## src/rtl/adc_readout_ctrl_pkg.sv

```systemverilog
// Shared definitions for the ADC readout sequencer: state encodings,
// pipe-word header position and status-word layout.
package adc_readout_ctrl_pkg;

  typedef enum logic [2:0] {
    ST_IDLE   = 3'd0,
    ST_ARM    = 3'd1,
    ST_READY  = 3'd2,
    ST_STREAM = 3'd3,
    ST_FLUSH  = 3'd4,
    ST_DONE   = 3'd5
  } state_e;

  localparam int HDR_BIT          = 15;
  localparam int STATUS_OVF_BIT   = 15;
  localparam int STATUS_UNF_BIT   = 14;
  localparam int STATUS_STATE_LSB = 2;

  function automatic logic [15:0] pack_status(input logic ovf, input logic unf, input state_e st);
    logic [15:0] s;
    s = '0;
    s[STATUS_OVF_BIT] = ovf;
    s[STATUS_UNF_BIT] = unf;
    s[STATUS_STATE_LSB +: 3] = st;
    return s;
  endfunction

endpackage

```

## src/rtl/adc_readout_ctrl_sync_2ff.sv

```systemverilog
// Two-flop synchroniser for single-bit level signals crossing clock domains.
// Shared by the fifo_full path here and the capture_en path on the ADC side.
module sync_2ff #(
  parameter int WIDTH = 1
) (
  input  logic             clk,
  input  logic             rst_n,
  input  logic [WIDTH-1:0] d,
  output logic [WIDTH-1:0] q
);

  logic [WIDTH-1:0] meta_q, meta_d;
  logic [WIDTH-1:0] sync_q, sync_d;

  always_comb begin
    meta_d = d;
    sync_d = meta_q;
  end

  always_ff @(posedge clk or negedge rst_n) begin
    if (!rst_n) begin
      meta_q <= '0;
      sync_q <= '0;
    end else begin
      meta_q <= meta_d;
      sync_q <= sync_d;
    end
  end

  assign q = sync_q;

endmodule

```

## src/rtl/adc_readout_ctrl.sv

```systemverilog
// Read-side sequencer for the ADC capture FIFO: arms capture, waits for a full
// block, serves it to the 16-bit pipe-out one word per host read, then drains.
module adc_readout_ctrl
  import adc_readout_ctrl_pkg::*;
#(
  parameter int PRECISION        = 10,
  parameter int FIFO_COUNT_WIDTH = 12,
  parameter int BLOCK_LEN        = 1024
) (
  input  logic                        clk,
  input  logic                        rst_n,
  input  logic                        start,
  input  logic                        abort,
  input  logic                        continuous,
  output logic                        capture_en,
  output logic                        fifo_rd_en,
  input  logic [PRECISION-1:0]        fifo_dout,
  input  logic                        fifo_empty,
  input  logic                        fifo_full,
  input  logic [FIFO_COUNT_WIDTH-1:0] fifo_rd_count,
  input  logic                        pipe_rd,
  output logic [15:0]                 pipe_data,
  output logic                        pipe_ready,
  output logic                        busy,
  output logic                        done,
  output logic [15:0]                 status
);

  localparam logic [FIFO_COUNT_WIDTH-1:0] BLOCK_LEN_C = FIFO_COUNT_WIDTH'(BLOCK_LEN);

  state_e                      state_q, state_d;
  logic                        cont_q, cont_d;
  logic                        ovf_q, ovf_d;
  logic                        unf_q, unf_d;
  logic                        capture_en_q, capture_en_d;
  logic                        pipe_ready_q, pipe_ready_d;
  logic                        busy_q, busy_d;
  logic                        done_q, done_d;
  logic                        rd_issued_q, rd_issued_d;
  logic                        hdr_q, hdr_d;
  logic [15:0]                 status_q, status_d;
  logic [FIFO_COUNT_WIDTH-1:0] word_cnt_q, word_cnt_d;
  logic [FIFO_COUNT_WIDTH-1:0] cnt_inc;
  logic                        serving;
  logic                        full_sync;
  logic [15:0]                 pipe_word;

  sync_2ff #(.WIDTH(1)) u_full_sync (
    .clk   (clk),
    .rst_n (rst_n),
    .d     (fifo_full),
    .q     (full_sync)
  );

  always_comb begin
    state_d     = state_q;
    cont_d      = cont_q;
    ovf_d       = ovf_q | full_sync;
    unf_d       = unf_q;
    word_cnt_d  = word_cnt_q;
    rd_issued_d = 1'b0;
    hdr_d       = 1'b0;
    fifo_rd_en  = 1'b0;
    serving     = (state_q == ST_READY) || (state_q == ST_STREAM);
    cnt_inc     = (word_cnt_q == '1) ? word_cnt_q : word_cnt_q + FIFO_COUNT_WIDTH'(1);

    // An empty FIFO still consumes the host read slot; the word goes out as 0.
    if (serving && pipe_rd) begin
      fifo_rd_en  = ~fifo_empty;
      rd_issued_d = ~fifo_empty;
      hdr_d       = (word_cnt_q == '0);
      unf_d       = unf_q | fifo_empty;
      word_cnt_d  = cnt_inc;
    end

    case (state_q)
      ST_IDLE: begin
        if (start) begin
          state_d    = ST_ARM;
          cont_d     = continuous;
          ovf_d      = 1'b0;
          unf_d      = 1'b0;
          word_cnt_d = '0;
        end
      end
      ST_ARM: begin
        if (fifo_rd_count >= BLOCK_LEN_C) state_d = ST_READY;
      end
      ST_READY, ST_STREAM: begin
        if (pipe_rd) begin
          if (cnt_inc >= BLOCK_LEN_C) begin
            state_d    = cont_q ? ST_ARM : ST_FLUSH;
            word_cnt_d = '0;
          end else begin
            state_d = ST_STREAM;
          end
        end
      end
      ST_FLUSH: begin
        fifo_rd_en = ~fifo_empty;
        if (fifo_empty) state_d = ST_DONE;
      end
      ST_DONE: state_d = ST_IDLE;
      default: state_d = ST_IDLE;
    endcase

    if (abort && (state_q != ST_IDLE)) state_d = ST_FLUSH;

    capture_en_d = (state_d == ST_ARM);
    pipe_ready_d = (state_d == ST_READY) || (state_d == ST_STREAM);
    busy_d       = (state_d != ST_IDLE);
    done_d       = (state_d == ST_DONE);
    status_d     = pack_status(ovf_d, unf_d, state_d);
  end

  always_ff @(posedge clk or negedge rst_n) begin
    if (!rst_n) begin
      state_q      <= ST_IDLE;
      cont_q       <= 1'b0;
      ovf_q        <= 1'b0;
      unf_q        <= 1'b0;
      capture_en_q <= 1'b0;
      pipe_ready_q <= 1'b0;
      busy_q       <= 1'b0;
      done_q       <= 1'b0;
      rd_issued_q  <= 1'b0;
      hdr_q        <= 1'b0;
      status_q     <= '0;
      word_cnt_q   <= '0;
    end else begin
      state_q      <= state_d;
      cont_q       <= cont_d;
      ovf_q        <= ovf_d;
      unf_q        <= unf_d;
      capture_en_q <= capture_en_d;
      pipe_ready_q <= pipe_ready_d;
      busy_q       <= busy_d;
      done_q       <= done_d;
      rd_issued_q  <= rd_issued_d;
      hdr_q        <= hdr_d;
      status_q     <= status_d;
      word_cnt_q   <= word_cnt_d;
    end
  end

  // FIFO dout is already a register one cycle after rd_en; only the framing is held here.
  always_comb begin
    pipe_word = '0;
    if (rd_issued_q) begin
      pipe_word[PRECISION-1:0] = fifo_dout;
      pipe_word[HDR_BIT]       = hdr_q;
    end
  end

  assign pipe_data  = pipe_word;
  assign capture_en = capture_en_q;
  assign pipe_ready = pipe_ready_q;
  assign busy       = busy_q;
  assign done       = done_q;
  assign status     = status_q;

endmodule

```

## config.mk

```make
export PLATFORM = ihp-sg13g2
export DESIGN_NAME = adc_readout_ctrl
export DESIGN_NICKNAME = d
export VERILOG_FILES = /design/src/rtl/adc_readout_ctrl_pkg.sv /design/src/rtl/adc_readout_ctrl_sync_2ff.sv /design/src/rtl/adc_readout_ctrl.sv
export SDC_FILE = /design/constraint.sdc
export NUM_CORES = 1
export LEC_CHECK = 0
export BUFFER_PORTS_ARGS = -buffer_cell sg13g2_buf_2
export CORE_AREA = 35 35 120 123
export CTS_CLUSTER_SIZE = 5
export DETAILED_ROUTE_END_ITERATION = 10
export DIE_AREA = 0 0 155 158
export HOLD_SLACK_MARGIN = 0.02
export PLACE_DENSITY = 0.7
export SYNTH_ARGS = -nofsm -noshare
export SYNTH_HDL_FRONTEND = slang
export SYNTH_SLANG_ARGS = --single-unit
```

## constraint.sdc

```tcl
create_clock -name clk -period 1.55 [get_ports clk]
set_clock_uncertainty 0.2 [all_clocks]
set_input_delay 0.155 -clock clk [delete_from_list [all_inputs] [get_ports clk]]
set_output_delay 0.155 -clock clk [all_outputs]
set_load 0.005 [all_outputs]
```

==> results of run 1 <==
[how the worst min path moves through the flow]
| stage | from | endpoint | cells after the start |
|---|---|---|---|
| finish | u_full_sync.q | status[15] | 2 |
| detailed placement | u_full_sync.meta_q | u_full_sync.q | 0 |
| CTS | u_full_sync.q | status[15] | 2 |
| floorplan | u_full_sync.meta_q | u_full_sync.q | 0 |
| global placement | u_full_sync.meta_q | u_full_sync.q | 0 |
| global route | pipe_rd | hdr_q | 3 |
[cell type report]
cell class	count	share of cell area [%]
Sequential cell	25	40.4
Multi-Input combinational cell	102	33.6
Timing Repair Buffer	58	18.3
Tie cell	16	3.83
Clock buffer	5	2.40
Inverter	5	0.899
Clock inverter	3	0.539
[report_power, final]
part,total [mW],switching [mW],internal (mW)
registers,1.10,0.0541,1.04
clock network,0.261,0.136,0.125
logic,0.450,0.240,0.210
total,1.81,0.430,1.38
[metrics by stage]
stage / instance area, µm² / util [%] / instances / power, mW
after global placement: 2840 / 40.2 / 200 / 1.55
after detailed placement: 2840 / 40.2 / 200 / 1.55
after CTS: 3030 / 42.9 / 214 / 1.82
final: 3030 / 42.9 / 214 / 1.81
after floorplan: 2560 / - / 171 / 1.38
after global routing: 3030 / 42.9 / 214 / 1.89
[flip-flops by register name, summed over array words and instances, names as in the netlist]
signal and cells:
hdr_q 1, u_full_sync.meta_q 1, u_full_sync.q 1, word_cnt_q 12, busy 1, done 1, rd_issued_q 1, capture_en 1
state_q 2, status 3, cont_q 1
[worst register-to-register path, delay by kind of cell (launching register included)]
| kind | cells | stage delay [ns] |
|---|---|---|
| compound gates | 1 | 0.07 |
| buf+inv | 1 | 0.15 |
| flops | 1 | 0.24 |
| simple gates | 3 | 0.60 |
[cells by family after synthesis]
group,after synthesis,synth area share (%)
AOI/OAI and AO/OA,27,11.1
xor gates and xnor gates,7,4.14
buffers and inverters,28,8.36
DFF,25,49.9
muxes,1,0.740
other,1,0.296
and+or+nand+nor,67,25.4
[cell usage in the layout, fill, tap and decap left out, types with 8 or more instances in the layout]
master and n:
nand2_1 9, and2_1 14, dfrbpq_1 25, buf_2 40, buf_1 11, tielo 16
a21oi_1 17, inv_1 8, nor2_1 12
[layer usage]
metal   wire, µm  track usage [%]  vias up
Metal3      3170             6.02       17
Metal5         0                0        -
Metal2      2460             5.92      515
Metal4        65                0        0
Metal1         -                -      633
[synth_stat cells, types with 4 or more instances]
cell type / count / area [µm²]
a21oi_1: 17 / 154
nor2_1: 12 / 87.1
nor3_1: 4 / 36.3
inv_1: 5 / 27.2
buf_1: 20 / 145
dfrbpq_1: 25 / 1220
xor2_1: 4 / 58.1
nand2_1: 9 / 65.3
or2_1: 5 / 45.4
o21ai_1: 4 / 36.3
nor2b_1: 4 / 36.3
and2_1: 14 / 127
==> flow_metrics.env, run 1 <==
export IMPL_yosysWarnings=1
export IMPL_grt_pass1_wl_mm=8.04
export IMPL_synth_seq_cells=25
export IMPL_synthFlopType="dfrbpq_1"
export IMPL_coreArea_um2=7070
export IMPL_power_leakage_nw=266
export IMPL_crit_start="word_cnt_q[7]"
export IMPL_critPathKind="flop to flop"
export IMPL_path_cells="nand4_1, nor3_1, nand4_1, buf_4, a21oi_1"
export IMPL_crit_end="word_cnt_q[2]"
export IMPL_finalCritPeriodShare_pct=89.5
export IMPL_drive_gt1_share_pct=22.4
export IMPL_antenna_cells=0
export IMPL_gp_congestion=0.568
export IMPL_multi_input_area_um2=1020
export IMPL_cts_root_buf="buf_4"
export IMPL_cp_num_buf_inv=1
export IMPL_max_freq_ghz=0.721
export IMPL_place_ws_ns=0.176
export IMPL_antenna_found_initial=0
export IMPL_cpLargestDelayFamily="simple AND/OR/NAND/NOR gates"
export IMPL_worst_slack_ns=0.163
export IMPL_cp_slowest_stage_delay_ns=0.24
export IMPL_grt_pass1_vias=1198
export IMPL_path_clk_slew_ns=0.05
export IMPL_grt_max_degree=9
export IMPL_fp_row_count=22
export IMPL_cts_resized=0
export IMPL_cts_tree="done"
export IMPL_synth_cell_types=29
export IMPL_syn_to_final_growth_pct=23.4
export IMPL_worstMarginPinSlew_ns=0.233
export IMPL_power_density_nw_per_um2=598
export IMPL_routed_wl_mm=5.69
export IMPL_nets=243
export IMPL_die_area_um2=24500
export IMPL_grt_usage_pct=3.00
export IMPL_tap_cells=0
export IMPL_crit_top_cell="nand4_1"
export IMPL_status="complete, no violations"
export IMPL_fp_dieW_um=155
export IMPL_setup_violations=0
export IMPL_wl_per_cell_um=26.6
export IMPL_pin_count=67
export IMPL_cts_setup_buffers=0
export IMPL_syn_area_per_cell_um2=15.7
export IMPL_worst_setup_path_end_kind="flop"
export IMPL_cp_start_kind="flop"
export IMPL_ant_nets=0
export IMPL_final_hold_violation_count=0
export IMPL_whs_ns=0.0882
export IMPL_cp_required_ns=1.42
export IMPL_cts_made_buffers=5
export IMPL_hold_path_class="flop to flop"
export IMPL_cts_hold_buf=6
export IMPL_syn_area_um2=2450
export IMPL_rsz0062_at_grt="false"
export IMPL_dp_hpwl_mm=4.83
export IMPL_peakVddDrop_v=0.00536
export IMPL_r2r_start="word_cnt_q[7]"
export IMPL_r2r_end="word_cnt_q[2]"
export IMPL_drtIter0Drc=65
export IMPL_slew_violations=0
export IMPL_synth_cells=156
export IMPL_drv_fanout=0
export IMPL_initial_core_util_pct=34.7
export IMPL_clkLatencyLatePin_ns=0.19
export IMPL_worst_slew_margin_rel_pct=90.7
export IMPL_vias=1165
export IMPL_cpMaxStageDelayCell="dfrbpq_1"
export IMPL_fillers=440
export IMPL_ff2ff_path_depth=5
export IMPL_tns_ns=0
export IMPL_synth_seq_area_share_pct=49.9
export IMPL_reg2reg_setup_slack_ns=0.16
export IMPL_crit_cells=5
export IMPL_cts_sinks=25
export IMPL_critical_path_max_fanout=8
export IMPL_grt_ovfl_total=0
export IMPL_drv_cap=0
export IMPL_htree_levels=2
export IMPL_finalCriticalPeriod_ns=1.39
export IMPL_worstPathArrival_ns=1.25
export IMPL_cts_buffer_depth=2
export IMPL_drc_errors=0
export IMPL_io_buffer_count=40
export IMPL_regArea_um2=1220
export IMPL_dr_pass1_iters=4
export IMPL_die_h_um=158
export IMPL_vias_per_cell=5.44
No activity file was read; power rests on OpenSTA's default activity.
==> run 2: changes to the inputs <==
--- a/config.mk
+++ b/config.mk
@@ -11,7 +11,6 @@
 export DETAILED_ROUTE_END_ITERATION = 10
 export DIE_AREA = 0 0 155 158
 export HOLD_SLACK_MARGIN = 0.02
-export PLACE_DENSITY = 0.7
 export SYNTH_ARGS = -nofsm -noshare
 export SYNTH_HDL_FRONTEND = slang
 export SYNTH_SLANG_ARGS = --single-unit
==> run 2 against run 1 <==
Combinational power hardly changed. Power about the same. Via count decreased by 0.52%. Critical path type unchanged. Critical endpoint unchanged. Largest cell class unchanged.
==> flow_metrics.env, run 2 (synthesis gave the netlist of run 1 again) <==
export IMPL_grt_busiest_layer="Metal2"
export IMPL_cp_slowest_stage_delay_ns=0.23
export IMPL_switching_share_pct=23.8
export IMPL_r2r_start="word_cnt_q[6]"
export IMPL_p_comb_share_pct=24.8
export IMPL_routed_wl_mm=5.68
export IMPL_p_clk_share_pct=14.5
export IMPL_final_cell_mix="buf_2, dfrbpq_1, a21oi_1"
export IMPL_drv_fanout=0
export IMPL_grt_pass1_wl_mm=8.00
export IMPL_reg2reg_setup_slack_ns=0.14
export IMPL_worst_slew_margin_rel_pct=91.0
export IMPL_grt_max_degree=9
export IMPL_min_delay_path_depth=2
export IMPL_path_cells="nand4_1, nor3_1, nor2_1, o21ai_1, buf_1, a21oi_1"
export IMPL_cp_num_buf_inv=1
export IMPL_hold_start="u_full_sync.q"
export IMPL_fp_row_count=22
export IMPL_fillers=437
export IMPL_utilization_pct=42.9
export IMPL_cts_made_buffers=5
export IMPL_rsz0062_at_grt="false"
export IMPL_grt_pass1_vias=1193
export IMPL_antenna_cells=0
export IMPL_drv_cap=0
export IMPL_cp_start_kind="flop"
export IMPL_htree_levels=2
export IMPL_cts_sinks=25
export IMPL_max_flop_register="word_cnt_q"
export IMPL_setup_violations=0
export IMPL_cts_resized=0
export IMPL_hold_path_class="flop to flop"
export IMPL_worstMarginPinSlew_ns=0.227
export IMPL_p_int_mw=1.38
export IMPL_fp_dieW_um=155
export IMPL_cts_tree="done"
export IMPL_cpLargestDelayFamily="simple AND/OR/NAND/NOR gates"
export IMPL_ff2ff_path_depth=6
export IMPL_critical_path_max_fanout=6
export IMPL_clkLatencyLatePin_ns=0.20
export IMPL_coreArea_um2=7070
export IMPL_wl_per_cell_um=26.4
export IMPL_vias_per_cell=5.39
export IMPL_power_leakage_nw=265
export IMPL_layout_commonest_cell="buf_2"
export IMPL_gp_congestion=0.564
export IMPL_grt_use_metal2_pct=6.12
export IMPL_slew_violations=0
export IMPL_path_clk_slew_ns=0.05
export IMPL_metal4_usage_pct=0
export IMPL_tns_ns=0
export IMPL_seqPwrFrac_pct=60.7
export IMPL_final_hold_violation_count=0
export IMPL_worstPathArrival_ns=1.28
export IMPL_peakVddDrop_v=0.00463
export IMPL_die_area_um2=24500
export IMPL_die_h_um=158
export IMPL_status="complete, no violations"
export IMPL_metal3_usage_pct=5.99
export IMPL_grt_ovfl_total=0
export IMPL_cts_root_buf="buf_4"
export IMPL_drc_errors=0
export IMPL_power_density_nw_per_um2=598
export IMPL_io_buffer_count=40
export IMPL_p_sw_uw=431
export IMPL_initial_core_util_pct=34.7
export IMPL_hold_end="status[15]"
export IMPL_tap_cells=0
export IMPL_vias=1159
export IMPL_cp_required_ns=1.43
export IMPL_syn_to_final_growth_pct=23.4
export IMPL_critPathKind="flop to flop"
export IMPL_ant_nets=0
export IMPL_drtIter0Drc=87
export IMPL_cts_buffer_depth=2
export IMPL_largest_register_ffs=12
export IMPL_grt_usage_pct=3.03
export IMPL_pin_count=67
export IMPL_antenna_found_initial=0
export IMPL_cpMaxStageDelayCell="dfrbpq_1"
export IMPL_nets=244
export IMPL_worst_setup_path_end_kind="flop"
export IMPL_finalCriticalPeriod_ns=1.41
export IMPL_dr_pass1_iters=4
export IMPL_dp_hpwl_mm=4.71
export IMPL_max_freq_ghz=0.712
export IMPL_drive_gt1_share_pct=21.9
export IMPL_finalCritPeriodShare_pct=90.7
export IMPL_r2r_end="word_cnt_q[2]"
run 2: worst max path at each step:
stage	endpoint	cells past startpoint	from	slack (ns)
6_report	word_cnt_q[2]	6	word_cnt_q[6]	0.14
3_3_place_gp	word_cnt_q[7]	6	word_cnt_q[7]	0.16
5_1_grt	word_cnt_q[6]	6	word_cnt_q[7]	0.01
3_5_place_dp	word_cnt_q[1]	6	word_cnt_q[7]	0.11
2_1_floorplan	word_cnt_q[8]	6	state_q[1]	0.28
4_1_cts	word_cnt_q[1]	6	word_cnt_q[7]	0.10
run 2: power by group through the flow:
stage | clock network (mW) | registers (mW) | logic, mW
finish | 0.263 | 1.10 | 0.448
global route | 0.294 | 1.11 | 0.510
CTS | 0.272 | 1.10 | 0.457
detailed placement | 0 | 1.11 | 0.442
global placement | 0 | 1.11 | 0.445
floorplan | 0 | 1.11 | 0.270
run 2: routing by layer:
layer	routed length, µm	vias up
Metal1	-	634
Metal2	2610	509
Metal3	3030	16
Metal4	42	0
Metal5	0	-
run 2: timing repair:
| item | 4_1_cts | 5_1_grt |
|---|---|---|
| setup endpoints to repair | 0 | 5 |
| hold endpoints to repair | 11 | 0 |
| hold buffers | 6 | 0 |
| setup buffers | 0 | 1 |
run 2: layout make-up:
type	instances	area, µm²	share of cell area (%)
Clock buffer	5	72.6	2.40
Clock inverter	3	16.3	0.539
Inverter	5	27.2	0.899
Multi-Input combinational cell	102	1020	33.6
Sequential cell	25	1220	40.4
Tie cell	16	116	3.83
Timing Repair Buffer	59	555	18.3
run 2: worst register-to-register path, stage by stage, from the launching register on:
cell and delay [ns]:
dfrbpq_1 0.23, nand4_1 0.18, nor3_1 0.17, nor2_1 0.13
o21ai_1 0.15, buf_1 0.17, a21oi_1 0.05
run 2: through the flow:
stage	hold slack, ns	area (µm²)	cells	setup WS [ns]	total power, mW
global route	0.0977	3030	215	0.0134	1.91
detailed placement	-0.0142	2830	200	0.115	1.55
finish	0.0868	3030	215	0.145	1.81
global placement	-0.0154	2830	200	0.156	1.55
CTS	0.0915	3020	214	0.100	1.83
floorplan	-0.0164	2560	171	0.283	1.38
